`src/rtl/key_sched_ctrl_if.sv`:
```
// Bus between the AES-128 key-schedule controller, its cipher-core client and
// the shared combinational SubWord unit.
interface key_sched_ctrl_if #(
  parameter int NR = 10
);
  logic          start;
  logic [127:0]  key;
  logic          busy;
  logic          done;
  logic [NR:0]   rk_ready;
  logic [31:0]   sw_in;
  logic [31:0]   sw_out;
  logic          rd_en;
  logic [3:0]    rd_round;
  logic [127:0]  rd_data;
  logic          rd_valid;

  modport master (
    output start, key, sw_out, rd_en, rd_round,
    input  busy, done, rk_ready, sw_in, rd_data, rd_valid
  );

  modport slave (
    input  start, key, sw_out, rd_en, rd_round,
    output busy, done, rk_ready, sw_in, rd_data, rd_valid
  );
endinterface

```
`src/rtl/key_sched_ctrl.sv`:
```
// Sequential AES-128 key expansion: one word per cycle into an 11 x 128 round-key
// store, Rcon generated locally, SubWord borrowed from an external S-box group.
module key_sched_ctrl #(
  parameter int NR = 10
) (
  input  logic            clk,
  input  logic            rst,
  key_sched_ctrl_if.slave bus
);
  localparam int          NW      = 4 * (NR + 1);
  localparam logic [5:0]  LAST_I  = 6'(NW - 1);
  localparam logic [3:0]  MAX_RND = 4'(NR);
  localparam logic [NR:0] RK_ONE  = (NR + 1)'(1);

  typedef enum logic {IDLE = 1'b0, EXPAND = 1'b1} state_t;

  state_t        state_q;
  state_t        state_d;
  logic [5:0]    i_q;
  logic [7:0]    rcon_q;
  logic [NR:0]   rk_ready_q;
  logic          done_q;
  logic [127:0]  win_q;
  logic [127:0]  rk_mem [0:NR];
  logic [127:0]  rd_data_p1;
  logic          vld_p1;
  logic [31:0]   temp;
  logic [31:0]   w_new;
  logic          start_acc;
  logic          last_word;
  logic          rd_hit;

  function automatic logic [7:0] xtime(input logic [7:0] b);
    return {b[6:0], 1'b0} ^ (b[7] ? 8'h1b : 8'h00);
  endfunction

  function automatic logic [31:0] rot_word(input logic [31:0] w);
    return {w[23:0], w[31:24]};
  endfunction

  assign start_acc = (state_q == IDLE) && bus.start;
  assign last_word = (state_q == EXPAND) && (i_q == LAST_I);

  // win_q holds w[i-4] in [127:96] down to w[i-1] in [31:0]
  always_comb begin
    temp = win_q[31:0];
    if (i_q[1:0] == 2'd0) temp = bus.sw_out ^ {rcon_q, 24'h0};
    w_new = win_q[127:96] ^ temp;
  end

  always_ff @(posedge clk or posedge rst) begin
    if (rst) state_q <= IDLE;
    else     state_q <= state_d;
  end

  always_comb begin
    state_d = state_q;
    unique case (state_q)
      IDLE:    if (bus.start)       state_d = EXPAND;
      EXPAND:  if (i_q == LAST_I)   state_d = IDLE;
      default:                      state_d = IDLE;
    endcase
  end

  always_comb begin
    bus.busy  = 1'b0;
    bus.sw_in = '0;
    if (state_q == EXPAND) begin
      bus.busy  = 1'b1;
      bus.sw_in = rot_word(win_q[31:0]);
    end
  end

  always_ff @(posedge clk or posedge rst) begin
    if (rst) begin
      i_q        <= '0;
      rcon_q     <= 8'h01;
      rk_ready_q <= '0;
      done_q     <= 1'b0;
    end else begin
      done_q <= last_word;
      if (start_acc) begin
        i_q        <= 6'd4;
        rcon_q     <= 8'h01;
        rk_ready_q <= RK_ONE;
      end else if (state_q == EXPAND) begin
        i_q <= last_word ? '0 : i_q + 6'd1;
        if (i_q[1:0] == 2'd0) rcon_q <= xtime(rcon_q);
        if (i_q[1:0] == 2'd3) rk_ready_q <= rk_ready_q | (RK_ONE << i_q[5:2]);
      end
    end
  end

  // Word storage is never reset: rk_ready gates every read of it
  always_ff @(posedge clk) begin
    if (start_acc) begin
      win_q     <= bus.key;
      rk_mem[0] <= bus.key;
    end else if (state_q == EXPAND) begin
      win_q <= {win_q[95:0], w_new};
      unique case (i_q[1:0])
        2'd0: rk_mem[i_q[5:2]][127:96] <= w_new;
        2'd1: rk_mem[i_q[5:2]][95:64]  <= w_new;
        2'd2: rk_mem[i_q[5:2]][63:32]  <= w_new;
        default: rk_mem[i_q[5:2]][31:0] <= w_new;
      endcase
    end
  end

  assign rd_hit = (bus.rd_round <= MAX_RND) && rk_ready_q[bus.rd_round];

  // Read stage p1
  always_ff @(posedge clk or posedge rst) begin
    if (rst) begin
      rd_data_p1 <= '0;
      vld_p1     <= 1'b0;
    end else if (bus.rd_en) begin
      vld_p1     <= rd_hit;
      rd_data_p1 <= rd_hit ? rk_mem[bus.rd_round] : '0;
    end else begin
      vld_p1 <= 1'b0;
    end
  end

  assign bus.done     = done_q;
  assign bus.rk_ready = rk_ready_q;
  assign bus.rd_data  = rd_data_p1;
  assign bus.rd_valid = vld_p1;
endmodule
```
`src/flat_wrapper.sv`:
```
// flat-port wrapper written by rule: the top's interface ports become plain ports
module key_sched_ctrl_flat 
#(
  parameter int NR = 10
)
  (clk, rst, bus_start, bus_key, bus_sw_out, bus_rd_en, bus_rd_round, bus_busy, bus_done, bus_rk_ready, bus_sw_in, bus_rd_data, bus_rd_valid);
  key_sched_ctrl_if #(.NR(NR)) bus_i ();
  input  logic clk;
  input  logic rst;
  input wire logic [$bits(bus_i.start)-1:0] bus_start;
  input wire logic [$bits(bus_i.key)-1:0] bus_key;
  input wire logic [$bits(bus_i.sw_out)-1:0] bus_sw_out;
  input wire logic [$bits(bus_i.rd_en)-1:0] bus_rd_en;
  input wire logic [$bits(bus_i.rd_round)-1:0] bus_rd_round;
  output wire logic [$bits(bus_i.busy)-1:0] bus_busy;
  output wire logic [$bits(bus_i.done)-1:0] bus_done;
  output wire logic [$bits(bus_i.rk_ready)-1:0] bus_rk_ready;
  output wire logic [$bits(bus_i.sw_in)-1:0] bus_sw_in;
  output wire logic [$bits(bus_i.rd_data)-1:0] bus_rd_data;
  output wire logic [$bits(bus_i.rd_valid)-1:0] bus_rd_valid;
  assign bus_i.start = bus_start;
  assign bus_i.key = bus_key;
  assign bus_i.sw_out = bus_sw_out;
  assign bus_i.rd_en = bus_rd_en;
  assign bus_i.rd_round = bus_rd_round;
  assign bus_busy = bus_i.busy;
  assign bus_done = bus_i.done;
  assign bus_rk_ready = bus_i.rk_ready;
  assign bus_sw_in = bus_i.sw_in;
  assign bus_rd_data = bus_i.rd_data;
  assign bus_rd_valid = bus_i.rd_valid;
  key_sched_ctrl #(.NR(NR)) u_core (.clk(clk), .rst(rst), .bus(bus_i));
endmodule
```
`config.mk`:
```
export PLATFORM = asap7
export DESIGN_NAME = key_sched_ctrl_flat
export DESIGN_NICKNAME = d
export VERILOG_FILES = /design/src/rtl/key_sched_ctrl_if.sv /design/src/rtl/key_sched_ctrl.sv /design/src/flat_wrapper.sv
export SDC_FILE = /design/constraint.sdc
export NUM_CORES = 2
export LEC_CHECK = 0
export BUFFER_PORTS_ARGS = -buffer_cell BUFx2_ASAP7_75t_R
export CORE_MARGIN = 0.5
export CORE_UTILIZATION = 40
export CORNER = BC
export DETAILED_ROUTE_END_ITERATION = 10
export GPL_TIMING_DRIVEN = 0
export PLACE_DENSITY = 0.7
export SYNTH_ARGS = -nofsm -noshare
export SYNTH_HDL_FRONTEND = slang
export SYNTH_SLANG_ARGS = --single-unit
```
`constraint.sdc`:
```
# times in ps, capacitances in fF
create_clock -name clk -period 1190 [get_ports clk]
set_input_delay 59.5 -clock clk [delete_from_list [all_inputs] [get_ports clk]]
set_output_delay 59.5 -clock clk [all_outputs]
set_load 5 [all_outputs]
```
# After elaboration in Yosys (flattened, before gate mapping)
# Memories as Yosys holds them, arrays and structs flattened.
# Cells that the tools add are included.
# W data, S select, Z words.
dict set report totals {
  reg_bits 284
  ram_bits 1408
  in_bits 168
  out_inout_bits 174
  wordCells 76
  n_memories 1
}
# memory depth width read_ports rd_ports_with_merged_regs write_ports line
set memory_table {}
lappend memory_table {u_core.rk_mem 11 128 1 0 1 key_sched_ctrl.sv:24} ;# logic [127:0] rk_mem [0:NR];
dict set report classes {
  add_sub_neg 1
  order_cmp 2
  n_eq_ne 4
  shift 1
  n_mux 43
  n_bitwise 5
  reduce_logical 11
}
# cell n
set op_table {}
lappend op_table {{$mux W128} 4}
lappend op_table {{$reduce_or A128 Y1} 1}
lappend op_table {{$mux W32} 2}
lappend op_table {{$xor A32 B32 Y32} 2}
lappend op_table {{$mux W11} 3}
lappend op_table {{$mux W8} 3}
lappend op_table {{$mux W1} 23}
lappend op_table {{$mux W6} 3}
lappend op_table {{$or A11 B11 Y11} 1}
lappend op_table {{$shl A1 B4 Y11 const A} 1}
lappend op_table {{$mux W4} 2}
lappend op_table {{$xor A8 B8 Y8} 1}
lappend op_table {{$add A6 B1 Y6 const B} 1}
lappend op_table {{$eq A6 B6 Y1 const B} 1}
lappend op_table {{$reduce_bool A2 Y1} 3}
lappend op_table {{$lt A4 B5 Y1 const B} 1}
lappend op_table {{$mux W5} 1}
lappend op_table {{$bmux W1 S4} 1}
lappend op_table {{$eq A2 B2 Y1 const B} 2}
lappend op_table {{$le A4 B4 Y1 const B} 1}
lappend op_table {{$reduce_and A2 Y1} 2}
lappend op_table {{$logic_and A1 B1 Y1} 3}
lappend op_table {{$reduce_or A3 Y1} 1}
lappend op_table {{$eq A2 B1 Y1 const B} 1}
lappend op_table {{3 further kinds} 3}

# Depth between registers and ports, before layout
dict set report depth {
  ltp_word 8
  ltp_mapped 9
  mapped_depth_nobuf 5
}

# Worst setup path after synthesis
# No wires, ideal clock.
dict set report synth_path {
  path_kind {register to output}
  start {reg u_core.state_q}
  end {out bus_sw_in[10]}
  arrival_time_ps 215.5
  required_ps 1130.5
  slack_ps 915.0
  stages_incl_launch_ff 8
  n_path_buf 6
  cell_sequence {DFFASRHQNx1 > BUFx3 > BUFx2 > BUFx3 > BUFx2 > BUFx3 > BUFx3 > NOR2x1}
}
dict set report synth_via {
  elab_chain_len 1
}
# element line
set synth_lines {}
lappend synth_lines {{start: declaration} key_sched_ctrl.sv:17} ;# state_t state_q;
lappend synth_lines {{start signal: assignment} key_sched_ctrl.sv:53} ;# else state_q <= state_d;
lappend synth_lines {{$mux W32} key_sched_ctrl.sv:68} ;# if (state_q == EXPAND) begin
lappend synth_lines {{end: declaration} flat_wrapper.sv:18} ;# output wire logic [$bits(bus_i.sw_in)-1:0] bus_sw_in;
# No other way between the ends.

# Worst setup path in the final report
dict set report layout_path {
  start {reg u_core.state_q}
  end {out bus_sw_in[9]}
}
# Same word-level chain as after synthesis.

==> reports/metrics.csv <==
stage,metric,value,unit
run_status,outcome,finished clean,
yosys,"top cells by area, synth","DFFHQNx1 (39%), NAND2x1 (12%), OA21x2 (10%)",
pwr,total power,11.6,mW
layout,share of layout cells above drive strength 1,38.9,%
place,RePlAce Congestion,0.665,
yosys,ys async rst share,9.22,%
run,max_cap viols,0,
cts,H-tree depth,3,
pwr,leakage,779,nW
global_route,M2 GRT Util,32.4,%
timing,Clock Skews,13.6,ps
cts,clock root buffer,BUFx16f,
yosys,syn avg cell area,0.131,um^2
pwr,Max VDD drop,3.94,mV
cts,CTS tree,done,
global_route,largest net degree at the start of global routing,47,
worst_setup_path,Worst EP arrival,409,ps
floorplan,boundary pin count,342,
cts,Sink Count,1692,
place,placed inst area,1210,um^2
yosys,post-synth top area share,38.6,%
layout,FILL cells,13603,
timing,"Hold Vio Cnt, Final",0,
floorplan,core area,2890,um^2
worst_setup_path,R2R cell count,7,
worst_setup_path,most frequent cell on the critical path,BUFx3,
drt,via-per-instance ratio,8.74,
worst_setup_path,Crit path buffers/inverters,7,
global_route,first-pass GRT wire length,52.1,mm
floorplan,Site Rows,199,
yosys,Netlist Area Pre-Place,1160,um^2
global_route,global route hottest layer,M2,
floorplan,die width,54.8,um
global_route,routing usage on M4,6.88,%
floorplan,Initial Util,40.1,%
yosys,#FFs+latches synth,1692,
layout,Final #Nets,9710,
layout,"Cell Count, Final, Fillers Out",10214,
drt,# DRC,0,
timing,fin crit share,39.4,%
layout,Layout Area Growth over Synthesis,9.47,%
cts,Clock transition at path regs,16,ps
drt,post-route ant nets,0,
place,placed cell count,9923,
drt,Starting DRT DRC Count,2402,
timing,minimum clock period,469,ps
timing,setup violators final,0,
timing,setup ws final,721,ps
worst_setup_path,Stages on worst setup path,8,
worst_setup_path,worst-path cell chain,BUFx3 -> BUFx2 -> BUFx3 -> BUFx2 -> BUFx3 -> BUFx3 -> NOR2x1 -> BUFx2,
drt,M3 WL post-DR,18.0,mm
yosys,Syn Inst Count,8827,
pwr,PD cells,9150,nW/um^2
drt,Vias,89274,
min_path,WHS Path Cells,4,
place,HPWL Detailed,29.6,mm
timing,RSZ-0062 raised after global routing,no,
cts,cts bufs inserted,88,
floorplan,Die H,54.8,um
timing,worst rel slew slack,52.3,%
worst_setup_path,kind of critical path,register to output port,
timing,worst hold margin,14.0,ps
drt,Routed wire per std cell,3.76,um
worst_setup_path,"Max FO, Critical Path",10,
yosys,Syn. warnings,1,
worst_setup_path,"CP delay by family, top",buffers and inverters,
drt,M2 WL,12.8,mm
cts,post-CTS sizing,0,
worst_setup_path,Critical Path RT,1131,ps
drt,Initial DRT Pass Iterations,5,
timing,Max Slew Vio Count,0,
yosys,Synth cell types,38,
min_path,HP Class,primary input to register,
yosys,"Seq/Total Area, Yosys",43.7,%
timing,Worst Max-Slew Pin Slew,153,ps
worst_setup_path,CP Capture Type,output port,
drt,Routed WL,38.4,mm
place,port buffer count,338,
layout,Final Util,43.9,%
drt,Routed M4 length,6.15,mm
layout,Antenna Cells,0,
yosys,leading area contributor after synthesis,DFFHQNx1,
global_route,M3 Usage GRT,29.3,%
timing,setup TNS,0,ps
layout,Final Instance Area,1270,um^2
cts,Max Buffers Root-to-Sink,3,
timing,fmax,2.13,GHz
worst_setup_path,"Largest stage delay, worst path",55,ps
global_route,total gr overflow,0,
global_route,GR Util All Layers,14.7,%
worst_setup_path,CP max-delay cell,DFFASRHQNx1,
cts,worst skew pair latency,87,ps
global_route,vias in the first global route,75014,
worst_setup_path,Worst setup SP type,register,
place,dpl ws,824,ps
floorplan,Die Area,3010,um^2
yosys,Main synth FF type,DFFHQNx1,
## layer usage
| metal | vias up | share of wire, % |
|---|---|---|
| M7 | - | 0.0052 |
| M6 | 2 | 0.075 |
| M5 | 26 | 3.7 |
| M4 | 798 | 16 |
| M3 | 7723 | 47 |
| M2 | 49970 | 33 |
| M1 | 30755 | - |
## power by group
group | total (mW) | leakage [nW] | switching (mW) | internal, mW
combinational | 5.03 | 481 | 2.69 | 2.34
sequential | 4.58 | 248 | 0.706 | 3.87
clock | 2.00 | 50.2 | 0.804 | 1.20
## path summary, 6_finish.rpt
path / to / slack (ps) / from
setup / recovery: bus_sw_in[9] / 721 / u_core.state_q
hold / removal: u_core.win_q[71] / 14 / bus_key[71]
setup reg to reg: u_core.rk_mem[9][62] / 872 / u_core.state_q
hold reg to reg: u_core.win_q[119] / 28 / u_core.win_q[87]
max in group asynchronous: u_core.bus.rd_data[110] / 1070 / rst
min in group asynchronous: u_core.bus.rd_data[55] / 19 / rst
## sequential cells by signal, indices dropped and copies added (netlist names)
signal,flops
u_core.win_q,128
u_core.rcon_q,8
u_core.i_q,6
u_core.bus.rd_valid,1
u_core.bus.rd_data,128
u_core.rk_mem,1408
u_core.bus.rk_ready,11
u_core.bus.done,1
u_core.state_q,1
## layout make-up
class | count | area (um^2) | share of cell area (%)
clock buffer | 142 | 47.7 | 3.76
inverter | 717 | 31.4 | 2.48
multi-input combinational | 5592 | 556 | 43.8
tie | 156 | 6.82 | 0.538
clock inverter | 21 | 2.57 | 0.202
timing repair buffer | 470 | 35.3 | 2.78
tap | 599 | 17.5 | 1.38
sequential | 1692 | 507 | 39.9
buffer | 825 | 64.6 | 5.09
## Yosys cell counts, types with 105 or more instances
cell type	n
AND2x2	381
AO21x1	838
AO221x1	121
AOI21x1	185
AOI221x1	122
BUFx2	617
BUFx3	178
DFFASRHQNx1	156
DFFHQNx1	1536
INVx1	714
NAND2x1	1540
NOR2x1	217
OA211x2	621
OA21x2	1135
OR2x2	105
OR3x1	164
## cell families after synthesis
group | share of synthesized area (%)
xor gates and xnor gates | 0.277
AOI/OAI and AO/OA | 29.1
buffers and inverters | 8.28
and+or+nand+nor | 18.6
other | 0.00377
DFF | 43.7
## worst min-delay path, cell delays in order
cell     delay, ps
BUFx2           17
NAND2x1         10
OA211x2         18
AOI21x1          6
## repair_timing
item / in CTS / in global routing
hold endpoints to repair: 157 / 0
setup buffers: 0 / 0
hold buffers: 128 / 0
## cell usage in the layout (no fill, tap or decap), types with 22 or more instances in the layout
master / count
AND2x2: 381
AND3x1: 27
AO21x1: 838
AO221x1: 121
AO22x1: 24
AOI21x1: 185
AOI221x1: 122
BUFx2: 1100
BUFx24: 89
BUFx3: 178
BUFx4f: 22
DFFASRHQNx1: 156
DFFHQNx1: 1536
INVx1: 713
NAND2x1: 1540
NOR2x1: 217
OA211x2: 621
OA21x2: 1135
OAI21x1: 62
OR2x2: 105
OR3x1: 164
TIEHIx1: 156
Power figures use the tool's default switching activity.
